`src/rtl/key_conditioner_if.sv`:
```
// Push-button bundle between the key conditioner and its user: raw active-low
// key levels in, debounced level plus press/long/repeat strobes out.
`timescale 1ns/1ps

interface key_conditioner_if #(
    parameter int N_KEYS = 3
);
    logic [N_KEYS-1:0] key_n;
    logic [N_KEYS-1:0] key_state;
    logic [N_KEYS-1:0] key_pulse;
    logic [N_KEYS-1:0] key_long;
    logic [N_KEYS-1:0] key_rep;

    modport master (
        output key_n,
        input  key_state,
        input  key_pulse,
        input  key_long,
        input  key_rep
    );

    modport slave (
        input  key_n,
        output key_state,
        output key_pulse,
        output key_long,
        output key_rep
    );
endinterface

```
`src/rtl/key_conditioner.sv`:
```
// Multi-channel push-button conditioner: synchronizes, debounces on a shared
// millisecond tick, and flags accepted presses, long presses and auto-repeat.
`timescale 1ns/1ps

module key_conditioner #(
    parameter int N_KEYS   = 3,
    parameter int TICK_CYC = 25000,
    parameter int DEB_MS   = 20,
    parameter int LONG_MS  = 1000,
    parameter int REP_MS   = 200
) (
    input logic               clk_in,
    input logic               rst_in,
    key_conditioner_if.slave  bus
);
    localparam int TW = (TICK_CYC > 1) ? $clog2(TICK_CYC) : 1;
    localparam logic [TW-1:0] TICK_LAST = TW'(TICK_CYC - 1);
    localparam logic [15:0]   DEB_T     = 16'(DEB_MS);
    localparam logic [15:0]   LONG_T    = 16'(LONG_MS);
    localparam logic [15:0]   REP_T     = 16'(REP_MS);
    localparam bit            REP_EN    = (REP_MS != 0);

    typedef enum logic [2:0] {
        IDLE,
        PRESS_DEB,
        HELD,
        LONG,
        REL_DEB
    } key_fsm_t;

    logic [N_KEYS-1:0] sync1;
    logic [N_KEYS-1:0] sync2;
    logic [N_KEYS-1:0] s;
    logic [TW-1:0]     tick_cnt;
    logic              tick;

    key_fsm_t          state      [N_KEYS];
    key_fsm_t          state_nx   [N_KEYS];
    logic [15:0]       cnt        [N_KEYS];
    logic [15:0]       cnt_nx     [N_KEYS];
    logic [15:0]       cnt_inc    [N_KEYS];
    logic [N_KEYS-1:0] long_flag;
    logic [N_KEYS-1:0] long_flag_nx;
    logic [N_KEYS-1:0] state_on_nx;
    logic [N_KEYS-1:0] pulse_nx;
    logic [N_KEYS-1:0] long_nx;
    logic [N_KEYS-1:0] rep_nx;
    logic [N_KEYS-1:0] key_state_q;
    logic [N_KEYS-1:0] pulse_q;
    logic [N_KEYS-1:0] long_q;
    logic [N_KEYS-1:0] rep_q;

    // Idle-high synchronizers so a reset never looks like a press.
    always_ff @(posedge clk_in or posedge rst_in) begin
        if (rst_in) begin
            sync1 <= '1;
            sync2 <= '1;
        end else begin
            sync1 <= bus.key_n;
            sync2 <= sync1;
        end
    end

    assign s = ~sync2;

    always_ff @(posedge clk_in or posedge rst_in) begin
        if (rst_in) begin
            tick_cnt <= '0;
        end else begin
            tick_cnt <= tick ? '0 : tick_cnt + 1'b1;
        end
    end

    assign tick = (tick_cnt == TICK_LAST);

    // A level change always restarts the count, so it is tested before the tick.
    always_comb begin
        for (int i = 0; i < N_KEYS; i++) begin
            state_nx[i]     = state[i];
            cnt_nx[i]       = cnt[i];
            cnt_inc[i]      = (cnt[i] == 16'hFFFF) ? cnt[i] : cnt[i] + 16'd1;
            long_flag_nx[i] = long_flag[i];
            pulse_nx[i]     = 1'b0;
            long_nx[i]      = 1'b0;
            rep_nx[i]       = 1'b0;
            case (state[i])
                IDLE: begin
                    if (s[i]) begin
                        state_nx[i] = PRESS_DEB;
                        cnt_nx[i]   = '0;
                    end
                end
                PRESS_DEB: begin
                    if (!s[i]) begin
                        state_nx[i] = IDLE;
                        cnt_nx[i]   = '0;
                    end else if (tick) begin
                        if (cnt_inc[i] >= DEB_T) begin
                            state_nx[i]     = HELD;
                            cnt_nx[i]       = '0;
                            long_flag_nx[i] = 1'b0;
                            pulse_nx[i]     = 1'b1;
                        end else begin
                            cnt_nx[i] = cnt_inc[i];
                        end
                    end
                end
                HELD: begin
                    if (!s[i]) begin
                        state_nx[i] = REL_DEB;
                        cnt_nx[i]   = '0;
                    end else if (tick) begin
                        if (cnt_inc[i] >= LONG_T) begin
                            state_nx[i]     = LONG;
                            cnt_nx[i]       = '0;
                            long_flag_nx[i] = 1'b1;
                            long_nx[i]      = 1'b1;
                        end else begin
                            cnt_nx[i] = cnt_inc[i];
                        end
                    end
                end
                LONG: begin
                    if (!s[i]) begin
                        state_nx[i] = REL_DEB;
                        cnt_nx[i]   = '0;
                    end else if (tick) begin
                        if (REP_EN && (cnt_inc[i] >= REP_T)) begin
                            cnt_nx[i] = '0;
                            rep_nx[i] = 1'b1;
                        end else begin
                            cnt_nx[i] = cnt_inc[i];
                        end
                    end
                end
                REL_DEB: begin
                    if (s[i]) begin
                        state_nx[i] = long_flag[i] ? LONG : HELD;
                        cnt_nx[i]   = '0;
                    end else if (tick) begin
                        if (cnt_inc[i] >= DEB_T) begin
                            state_nx[i] = IDLE;
                            cnt_nx[i]   = '0;
                        end else begin
                            cnt_nx[i] = cnt_inc[i];
                        end
                    end
                end
                default: begin
                    state_nx[i] = IDLE;
                    cnt_nx[i]   = '0;
                end
            endcase
            state_on_nx[i] = (state_nx[i] == HELD) || (state_nx[i] == LONG) ||
                             (state_nx[i] == REL_DEB);
        end
    end

    always_ff @(posedge clk_in or posedge rst_in) begin
        if (rst_in) begin
            for (int i = 0; i < N_KEYS; i++) begin
                state[i] <= IDLE;
                cnt[i]   <= '0;
            end
            long_flag   <= '0;
            key_state_q <= '0;
            pulse_q     <= '0;
            long_q      <= '0;
            rep_q       <= '0;
        end else begin
            for (int i = 0; i < N_KEYS; i++) begin
                state[i] <= state_nx[i];
                cnt[i]   <= cnt_nx[i];
            end
            long_flag   <= long_flag_nx;
            key_state_q <= state_on_nx;
            pulse_q     <= pulse_nx;
            long_q      <= long_nx;
            rep_q       <= rep_nx;
        end
    end

    assign bus.key_state = key_state_q;
    assign bus.key_pulse = pulse_q;
    assign bus.key_long  = long_q;
    assign bus.key_rep   = rep_q;

endmodule

```
`src/flat_wrapper.sv`:
```
// flat-port wrapper written by rule: the top's interface ports become plain ports
module key_conditioner_flat 
#(
    parameter int N_KEYS   = 3,
    parameter int TICK_CYC = 25000,
    parameter int DEB_MS   = 20,
    parameter int LONG_MS  = 1000,
    parameter int REP_MS   = 200
)
  (clk_in, rst_in, bus_key_n, bus_key_state, bus_key_pulse, bus_key_long, bus_key_rep);
  key_conditioner_if #(.N_KEYS(N_KEYS)) bus_i ();
  input logic clk_in;
  input logic rst_in;
  input wire logic [$bits(bus_i.key_n)-1:0] bus_key_n;
  output wire logic [$bits(bus_i.key_state)-1:0] bus_key_state;
  output wire logic [$bits(bus_i.key_pulse)-1:0] bus_key_pulse;
  output wire logic [$bits(bus_i.key_long)-1:0] bus_key_long;
  output wire logic [$bits(bus_i.key_rep)-1:0] bus_key_rep;
  assign bus_i.key_n = bus_key_n;
  assign bus_key_state = bus_i.key_state;
  assign bus_key_pulse = bus_i.key_pulse;
  assign bus_key_long = bus_i.key_long;
  assign bus_key_rep = bus_i.key_rep;
  key_conditioner #(.N_KEYS(N_KEYS), .TICK_CYC(TICK_CYC), .DEB_MS(DEB_MS), .LONG_MS(LONG_MS), .REP_MS(REP_MS)) u_core (.clk_in(clk_in), .rst_in(rst_in), .bus(bus_i));
endmodule
```
`config.mk`:
```
export PLATFORM = asap7
export DESIGN_NAME = key_conditioner_flat
export DESIGN_NICKNAME = d
export VERILOG_FILES = /design/src/rtl/key_conditioner_if.sv /design/src/rtl/key_conditioner.sv /design/src/flat_wrapper.sv
export SDC_FILE = /design/constraint.sdc
export NUM_CORES = 1
export LEC_CHECK = 0
export ABC_AREA = 1
export BUFFER_PORTS_ARGS = -buffer_cell BUFx2_ASAP7_75t_R
export CAP_MARGIN = 25
export CORE_ASPECT_RATIO = 0.8
export CORE_UTILIZATION = 40
export CORNER = WC
export DETAILED_ROUTE_END_ITERATION = 7
export GPL_TIMING_DRIVEN = 1
export SYNTH_ARGS = -nofsm -noshare
export SYNTH_HDL_FRONTEND = slang
export SYNTH_SLANG_ARGS = --single-unit
export TNS_END_PERCENT = 30
```
`constraint.sdc`:
```
# times in ps, capacitances in fF
create_clock -name clk_in -period 1440 [get_ports clk_in]
set_clock_uncertainty 10 [all_clocks]
set_input_delay 144 -clock clk_in [delete_from_list [all_inputs] [get_ports clk_in]]
set_output_delay 144 -clock clk_in [all_outputs]
set_load 1 [all_outputs]
```
==> reports/results.ini, run 1 <==
[outcome]
status=finished clean

[routing]
num_vias=6677
routed-wl-m4_um=110
wire_per_inst_um=1.75
first_pass_iters=4
antenna_left=0
drt-total-wl_um=1780
m2_length_um=830
drc=0
drtIter0Drc=95
vias_per_cell=6.57
wl_m3_um=811

[worst_setup_path]
end_kind=flop
worstPathRequired_ps=1501
worstPathMaxFanout=12
worstSetupStartpointType=flop
worstPathArrival_ps=781
critPathKind=flop to flop

[pwr]
p_total_uw=91.6
switchingPower_uw=35.3
p_per_area_nw_per_um2=824
p_comb_frac=0.218
p_leak_uw=1.13
swShare=0.385
seq_power_share=0.441
p_clk_frac=0.342
irDropWorstVdd_v=0.000347
power.internal_uw=55.1

[synth]
netlist_instances=807
synth_area_leaders=DFFASRHQNx1 34%, AOI21x1 8.7%, NAND2x1 8.6%
syn_area_per_cell_um2=0.128
synth_top_area_frac=0.341
synth_cell_type_count=34
async_flop_share=1.00
ys.flop_type=DFFASRHQNx1
ys_ff_latch=93
yosysMostFrequentCell=INVx1
yosysWarningCount=1
synth_common_cells=112 x INVx1, 102 x NAND2x1, 100 x NOR2x1
syn_area_um2=103
yosys.area.top_type=DFFASRHQNx1
yosysSeqAreaShare=0.341

[finish]
register_area_um2=35.3
antenna_cells=0
final_cells=1016
drive_above_1_share=0.177
syn2layout_area_growth_pct=7.52
multi_input_area_um2=60.7
nFillCells=1338
nNetsFinal=913

[floorplan]
coreArea_um2=252
ios=17
dieWidth_um=20.0
die_h_um=16.4
die_area_um2=327
initial_core_util=0.410
rows=52

[cts]
cts-root-buf=BUFx4
clk_pin_slew_ps=42
cts_resized=0
cts_tree=built
ctsLongestPathBuffers=2
htree_levels=3
cts-hold-fix-buffers=0
cts_buffers=9
post-cts-setup-buffers=0
clk_latency_ps=101
clock-sinks=93

[grt]
grt_max_degree=59
grt_pass1_wl_um=2980
first_global_vias=6096
grt_remaining_overflow=0
track_usage=0.0697

[placement]
portBuffers=16
dp_hpwl_um=1380
dp.cells=1001
gp_congestion=0.563

[sta]
holdWs_ps=28.2
drv_slew=0
setup_viol=0
relSlewSlack=0.364
min_period_ps=720
tns_ps=0
rsz0062_at_grt=no
period_share=0.500
worst_pin_slew_ps=204
report.final.hold_viol_count=0
fmax_ghz=1.39

[worst_hold_path]
min_path_type=primary input to flop

[run]
maxCapViolCount=0

-- per-layer routing --
| metal | up-vias | global-route usage |
|---|---|---|
| M5 | 2 | 0.0132 |
| M3 | 231 | 0.128 |
| M2 | 3743 | 0.183 |
| M6 | 0 | 0 |
| M7 | - | 0 |
| M1 | 2680 | - |
| M4 | 21 | 0.0168 |
-- worst paths after layout --
path,start,to,slack [ps],cells after the start
max,u_core.tick_cnt[0],u_core.cnt[31],720,11
min,bus_key_n[1],u_core.sync1[1],28,1
max reg2reg,u_core.tick_cnt[0],u_core.cnt[31],720,11
min reg2reg,u_core.sync1[0],u_core.sync2[0],54,1
max in group asynchronous,rst_in,u_core.sync1[2],1135,3
min in group asynchronous,rst_in,u_core.state[3],56,2
-- critical path, cell delays in order (launching register included) --
cell,delay [ps]
DFFASRHQNx1,106
NOR2x1,36
NAND2x1,36
INVx1,27
AND2x2,43
NAND2x1,85
INVx1,40
AO21x1,55
NOR2x1,86
INVx2,76
NAND2x1,45
AND2x2,42
-- logic make-up (layout without fill, tap and decap cells) --
logic type | Yosys count | after routing | synth area share
compound gates | 184 | 184 | 0.201
simple gates | 368 | 368 | 0.351
flops | 93 | 93 | 0.341
xor+xnor | 23 | 23 | 0.0357
other cells | 1 | 93 | 0.000423
buf+inv | 138 | 151 | 0.0710
-- flip-flops by register name, indices dropped and copies added, names as in the netlist --
| register | cells |
|---|---|
| u_core.cnt | 48 |
| u_core.tick_cnt | 15 |
| u_core.state | 9 |
| u_core.bus.key_long | 3 |
| u_core.bus.key_pulse | 3 |
| u_core.bus.key_rep | 3 |
| u_core.bus.key_state | 3 |
| u_core.long_flag | 3 |
| u_core.sync1 | 3 |
| u_core.sync2 | 3 |
-- power by group through the flow --
| stage | registers, uW | clock network, uW | logic [uW] |
|---|---|---|---|
| 6_report | 40.3 | 31.3 | 19.9 |
| 5_1_grt | 40.5 | 34.2 | 21.2 |
| 4_1_cts | 40.4 | 32.4 | 20.0 |
| 3_5_place_dp | 41.6 | 0 | 19.9 |
| 3_3_place_gp | 41.6 | 0 | 19.8 |
| 2_1_floorplan | 40.9 | 0 | 18.6 |
-- metrics by stage --
| stage | cell area (um2) | utilization | setup WS, ps |
|---|---|---|---|
| floorplan | 107 | - | 705 |
| global placement | 110 | 0.436 | 747 |
| detailed placement | 110 | 0.436 | 729 |
| CTS | 111 | 0.441 | 718 |
| global route | 111 | 0.441 | 682 |
| finish | 111 | 0.441 | 720 |
-- cells in the final DEF, fill, tap and decap left out --
cell         Yosys  layout
OR2x2            4       4
AND2x2          60      60
TIEHIx1          1      93
AND4x1           9       9
AO22x1           7       7
OR3x1            3       3
NOR2x2          12      12
AOI21x1         77      77
NOR2x1         100     100
NAND2x2          9       9
INVx3            0       3
AND2x4           1       1
OR4x1            2       2
INVx2            6       6
NAND2x1        102     102
OAI21x1         55      55
BUFx4            0       9
DFFASRHQNx1     93      93
AOI22x1          4       4
BUFx2            9      17
NAND3x1         20      20
NOR3x1           7       7
XNOR2x2          3       3
OA21x2           9       9
AO221x1          1       1
AOI211x1         1       1
BUFx5            0       1
NAND3x2          1       1
NOR3x2           2       2
AO21x1          30      30
INVx1          112     111
AND3x1          36      36
XOR2x2          20      20
INVx4            0       4
-- layout make-up --
type	instances	share of cell area
Clock inverter	6	0.00433
Timing Repair Buffer	18	0.0122
Sequential cell	93	0.317
Inverter	118	0.0477
Clock buffer	9	0.00827
Multi-Input combinational cell	575	0.546
Tap cell	104	0.0273
Tie cell	93	0.0366
No activity file was read; power rests on OpenSTA's default activity.
==> inputs of run 2 (changes only) <==
==> constraint.sdc (replaced) <==
# times in ps, capacitances in fF
create_clock -name clk_in -period 580 [get_ports clk_in]
set_clock_uncertainty 10 [all_clocks]
set_input_delay 58 -clock clk_in [delete_from_list [all_inputs] [get_ports clk_in]]
set_output_delay 58 -clock clk_in [all_outputs]
set_load 1 [all_outputs]
==> run 2 against run 1 <==
Against the previous run:
- worst setup slack worse by 710 ps
- critical endpoint is now u_core.bus.key_state[0]
- final cell count increased by 8.6%
- critical path depth unchanged
- fmax grew 27%
- clock power increased to 2.8 times the previous value
- final area up 6.6%
- routed wire length is 4.9% higher
- largest cell class unchanged
- sequential cell count is the same
- hold slack got worse by 21 ps
- non-clock buffer count grew 86
- sequential share of layout area shrank 2.0 points
==> reports/results.ini, run 2 (synthesis gave the netlist of run 1 again) <==
[pwr]
p_leak_uw=1.28  ; was 1.13 uW
irDropWorstVdd_v=0.000962  ; was 0.000347 V
p_per_area_nw_per_um2=2030  ; was 824 nW/um2

[worst_setup_path]
worstPathMaxFanout=8  ; was 12
worstPathArrival_ps=631  ; was 781 ps
end_kind=flop  ; unchanged
worstPathRequired_ps=642  ; was 1501 ps
worstSetupStartpointType=flop  ; unchanged
critPathKind=flop to flop  ; unchanged

[finish]
largestRegisters=u_core.cnt x48, u_core.tick_cnt x15, u_core.state x9  ; unchanged
nNetsFinal=999  ; was 913
syn2layout_area_growth_pct=14.6  ; was 7.52%
antenna_cells=0  ; unchanged
register_area_um2=35.3  ; unchanged
largest_reg_flops=48  ; unchanged
nFillCells=1355  ; was 1338
drive_above_1_share=0.255  ; was 0.177
layout_commonest_cell=INVx1  ; unchanged
multi_input_area_um2=61.1  ; was 60.7 um2
final_cell_mix=109 x INVx1, 101 x NAND2x1, 99 x NOR2x1, 99 x BUFx2  ; was 111 x INVx1, 102 x NAND2x1, 100 x NOR2x1
top_register=u_core.cnt  ; unchanged

[cts]
clk_latency_ps=102  ; was 101 ps
cts_buffers=9  ; unchanged
ctsLongestPathBuffers=2  ; unchanged
clock-sinks=93  ; unchanged
clk_pin_slew_ps=50  ; was 42 ps
cts-root-buf=BUFx4  ; unchanged
htree_levels=3  ; unchanged
cts_tree=built  ; unchanged

[routing]
drtIter0Drc=121  ; was 95
num_vias=7053  ; was 6677
vias_per_cell=6.39  ; was 6.57
highest_layer=M5
antenna_left=0  ; unchanged
routed-wl-m4_um=103  ; was 110 um
first_pass_iters=3  ; was 4
drc=0  ; unchanged
drt-total-wl_um=1860  ; was 1780 um
m2_length_um=899  ; was 830 um
wire_per_inst_um=1.69  ; was 1.75 um
wl_m3_um=840  ; was 811 um

[run]
maxCapViolCount=0  ; unchanged

[sta]
report.final.hold_viol_count=0  ; unchanged
drv_slew=0  ; unchanged
min_period_ps=569  ; was 720 ps
period_share=0.981  ; was 0.500
setup_viol=0  ; unchanged
relSlewSlack=0.450  ; was 0.364
tns_ps=0  ; unchanged
worst_pin_slew_ps=176  ; was 204 ps
holdWs_ps=7.43  ; was 28.2 ps
fmax_ghz=1.76  ; was 1.39 GHz
rsz0062_at_grt=yes  ; was no
setup_slack_ps=10.8  ; was 720 ps

[grt]
first_global_vias=6518  ; was 6096
grt_max_degree=47  ; was 59
track_usage=0.0721  ; was 0.0697
grt_remaining_overflow=0  ; unchanged
grt_pass1_wl_um=3100  ; was 2980 um

[floorplan]
die_area_um2=327  ; unchanged
dieWidth_um=20.0  ; unchanged
die_h_um=16.4  ; unchanged
ios=17  ; unchanged
coreArea_um2=252  ; unchanged
rows=52  ; unchanged
initial_core_util=0.410  ; unchanged

[placement]
gp_congestion=0.569  ; was 0.563
portBuffers=16  ; unchanged
dp_hpwl_um=1490  ; was 1380 um
dp_worst_setup_slack_ps=2.45  ; was 729 ps

[worst_hold_path]
min_path_type=primary input to async pin  ; was primary input to flop

[outcome]
status=finished clean  ; unchanged

run 2: metrics by stage:
stage	util	std cells	power, uW	area (um2)
after floorplan	-	899	146	107
after global placement	0.456	1070	154	115
after detailed placement	0.456	1070	154	115
after CTS	0.467	1096	242	117
after global routing	0.470	1103	251	118
final	0.470	1103	240	118
run 2: final timing paths:
check	depth (start not counted)	to	start	slack (ps)
min in group clk_in	4	u_core.sync1[1]	bus_key_n[1]	23
worst min register to register	1	u_core.sync2[1]	u_core.sync1[1]	57
worst max register to register	11	u_core.bus.key_state[0]	u_core.cnt[37]	11
worst max-delay path	11	u_core.bus.key_state[0]	u_core.cnt[37]	11
max in group asynchronous	4	u_core.tick_cnt[6]	rst_in	399
worst min-delay path	3	u_core.cnt[24]	rst_in	7
run 2: what timing repair did:
action                                  in CTS  in global routing
gates resized for setup                      1                  8
hold buffers                                10                  0
setup buffers                                0                  7
pin swaps                                    0                  4
hold endpoints to repair                    40                  0
endpoints found under the setup margin       1                 19
run 2: worst max-delay path: stages (launching register included):
cell and delay, ps:
DFFASRHQNx1 122, NOR2x1 40, NAND2x1 37, NOR2x2 34, NAND2x2 46, NAND2x1 37, OA21x2 49, NOR2x2 23
NAND2x2 26, NAND2x1 48, AOI22x1 38, NAND2x2 25
run 2: final cells by class:
| class | instances | share of cell area |
|---|---|---|
| Clock buffer | 10 | 0.00924 |
| Clock inverter | 6 | 0.00640 |
| Inverter | 118 | 0.0451 |
| Multi-Input combinational cell | 575 | 0.516 |
| Sequential cell | 93 | 0.298 |
| Tap cell | 104 | 0.0256 |
| Tie cell | 93 | 0.0344 |
| Timing Repair Buffer | 104 | 0.0656 |
run 2: routing by layer:
layer | track usage | up-vias
M1 | - | 2850
M2 | 0.191 | 3958
M3 | 0.133 | 228
M4 | 0.0163 | 17
M5 | 0.0112 | 0
M6 | 0 | 0
M7 | 0 | -
run 2: where the power goes:
part | switching [uW] | leakage (uW) | total [uW] | internal (uW)
Clock | 55.5 | 0.0271 | 86.8 | 31.3
Sequential | 3.87 | 0.184 | 97.9 | 93.8
Combinational | 33.6 | 1.07 | 55.3 | 20.6
Total | 92.9 | 1.28 | 240 | 146
==> inputs of run 3 (changes only) <==
--- a/config.mk
+++ b/config.mk
@@ -13,6 +13,7 @@
 export CORNER = WC
 export DETAILED_ROUTE_END_ITERATION = 7
 export GPL_TIMING_DRIVEN = 1
+export PLACE_DENSITY = 0.62
 export SYNTH_ARGS = -nofsm -noshare
 export SYNTH_HDL_FRONTEND = slang
 export SYNTH_SLANG_ARGS = --single-unit
==> run 3 against run 2 <==
Against the previous run:
- clock power is 2.4% higher
- utilization hardly changed
- clock-buffer cell count is 4 higher
- sequential cell count stayed put
- fmax is 0.83% higher
- critical path depth is 2 higher
- via count is 0.38% higher
- sequential power hardly changed
- combinational power hardly changed
- non-clock buffer count is 2 lower
- die area stayed put
- power is 1.0% higher
==> reports/results.ini, run 3 (synthesis gave the netlist of run 1 again) <==
[outcome]
status=finished clean  ; unchanged

[finish]
layout_commonest_cell=INVx1  ; unchanged
nFillCells=1411  ; was 1355
final_cell_mix=109 x INVx1, 100 x NAND2x1, 99 x NOR2x1  ; was 109 x INVx1, 101 x NAND2x1, 99 x NOR2x1, 99 x BUFx2
largestRegisters=u_core.cnt x48, u_core.tick_cnt x15, u_core.state x9  ; unchanged
top_register=u_core.cnt  ; unchanged
drive_above_1_share=0.253  ; was 0.255
antenna_cells=0  ; unchanged
multi_input_area_um2=61.1  ; about the same
nNetsFinal=997  ; was 999
syn2layout_area_growth_pct=14.6  ; about the same
largest_reg_flops=48  ; unchanged
register_area_um2=35.3  ; unchanged

[grt]
grt_remaining_overflow=0  ; unchanged
first_global_vias=6408  ; was 6518
track_usage=0.0712  ; was 0.0721
grt_max_degree=60  ; was 47
grt_pass1_wl_um=3050  ; was 3100 um

[worst_setup_path]
worstPathRequired_ps=639  ; was 642 ps
r2r_slack_ps=15  ; was 11 ps
r2r_cells=13  ; was 11
worstSetupStartpointType=flop  ; unchanged
reg2reg_to=u_core.cnt[34]  ; was u_core.bus.key_state[0]
worstPathArrival_ps=624  ; was 631 ps
end_kind=flop  ; unchanged
critPathKind=flop to flop  ; unchanged
r2r_start=u_core.cnt[38]  ; was u_core.cnt[37]
worstPathMaxFanout=8  ; unchanged
crit_start=u_core.cnt[38]  ; was u_core.cnt[37]

[floorplan]
initial_core_util=0.410  ; unchanged
dieWidth_um=20.0  ; unchanged
ios=17  ; unchanged
coreArea_um2=252  ; unchanged
rows=52  ; unchanged
die_area_um2=327  ; unchanged
die_h_um=16.4  ; unchanged

[sta]
report.final.hold_viol_count=0  ; unchanged
worst_pin_slew_ps=219  ; was 176 ps
min_period_ps=565  ; was 569 ps
setup_viol=0  ; unchanged
drv_slew=0  ; unchanged
setup_slack_ps=15.5  ; was 10.8 ps
tns_ps=0  ; unchanged
rsz0062_at_grt=yes  ; unchanged
fmax_ghz=1.77  ; was 1.76 GHz
relSlewSlack=0.315  ; was 0.450
period_share=0.973  ; was 0.981

[cts]
htree_levels=3  ; unchanged
clock-sinks=93  ; unchanged
ctsLongestPathBuffers=2  ; unchanged
cts_tree=built  ; unchanged
clk_latency_ps=100  ; was 102 ps
clk_pin_slew_ps=44  ; was 50 ps
cts-root-buf=BUFx4  ; unchanged
cts_buffers=9  ; unchanged

[routing]
drc=0  ; unchanged
vias_per_cell=6.44  ; was 6.39
m2_length_um=849  ; was 899 um
wl_m3_um=835  ; was 840 um
routed-wl-m4_um=115  ; was 103 um
drt-total-wl_um=1830  ; was 1860 um
wire_per_inst_um=1.66  ; was 1.69 um
first_pass_iters=4  ; was 3
num_vias=7080  ; was 7053
drtIter0Drc=178  ; was 121
antenna_left=0  ; unchanged

[pwr]
p_per_area_nw_per_um2=2050  ; was 2030 nW/um2
irDropWorstVdd_v=0.00100  ; was 0.000962 V
p_total_uw=242  ; was 240 uW
p_leak_uw=1.29  ; was 1.28 uW

[placement]
gp_congestion=0.564  ; was 0.569
portBuffers=16  ; unchanged
dp_hpwl_um=1450  ; was 1490 um
dp_worst_setup_slack_ps=-7.28  ; was 2.45 ps

[run]
maxCapViolCount=0  ; unchanged

[worst_hold_path]
min_path_type=primary input to async pin  ; unchanged

[run 3: cell count changes in the layout (fill, tap and decap cells not counted)]
cell          previous run  this run
INVx3                    4         1
BUFx3                    3         8
NAND2x1                101       100
INVx5                    1         0
BUFx6f                   2         4
BUFx8                    1         0
CKINVDCx5p33             1         0
BUFx2                   99        92
BUFx10                   0         3
INVx6                    1         0
NAND2x2                 10        11
[run 3: repair_timing]
| action | 4_1_cts | 5_1_grt |
|---|---|---|
| resized for setup | 1 | 10 |
| endpoints found under the setup margin | 5 | 35 |
| hold buffers | 10 | 0 |
| hold endpoints to repair | 24 | 0 |
| pin swaps | 0 | 8 |
| setup buffers | 0 | 18 |
[run 3: how the worst max path moves through the flow]
| stage | endpoint | cells after the start |
|---|---|---|
| finish | u_core.cnt[34] | 13 |
| global route | u_core.bus.key_state[0] | 12 |
| CTS | u_core.state[7] | 12 |
| detailed placement | u_core.cnt[9] | 12 |
| global placement | u_core.bus.key_state[0] | 12 |
| floorplan | u_core.cnt[5] | 11 |
[run 3: final cells by class]
class / count / share of cell area
clock buffers: 14 / 0.0142
tie cells: 93 / 0.0344
inverters: 118 / 0.0451
multi-input cells: 575 / 0.517
flip-flops and latches: 93 / 0.298
well taps: 104 / 0.0256
repair buffers: 102 / 0.0663
[run 3: per-layer routing]
layer | global-route usage | up-vias | share of wire
M7 | 0 | - | 0
M6 | 0 | 0 | 0
M5 | 0.0145 | 0 | 0.014
M4 | 0.0185 | 20 | 0.063
M3 | 0.131 | 240 | 0.46
M2 | 0.184 | 3976 | 0.46
M1 | - | 2844 | -
[run 3: critical path, stage by stage, from the launching register on]
cell and delay [ps]:
DFFASRHQNx1 115, BUFx3 43, NOR2x1 18, NAND2x1 31
NOR2x2 33, NAND2x2 47, NAND2x1 38, OA21x2 49
NOR2x2 23, NAND2x2 24, BUFx2 35, AOI21x1 21
NOR2x1 22, AOI21x1 20
[run 3: through the flow]
step,instances,util,instance area (um2),hold WS [ps]
floorplan,899,-,107,29.1
global placement,1057,0.452,114,54.9
detailed placement,1057,0.452,114,54.9
CTS,1081,0.462,116,14.7
global route,1099,0.470,118,14.6
finish,1099,0.470,118,15.7
[run 3: report_power, final]
group          switching (uW)  total, uW  internal [uW]
combinational            33.6       55.5           20.8
clock                    47.5       88.9           41.4
sequential               3.82       98.0           94.0
total                    84.9        242            156
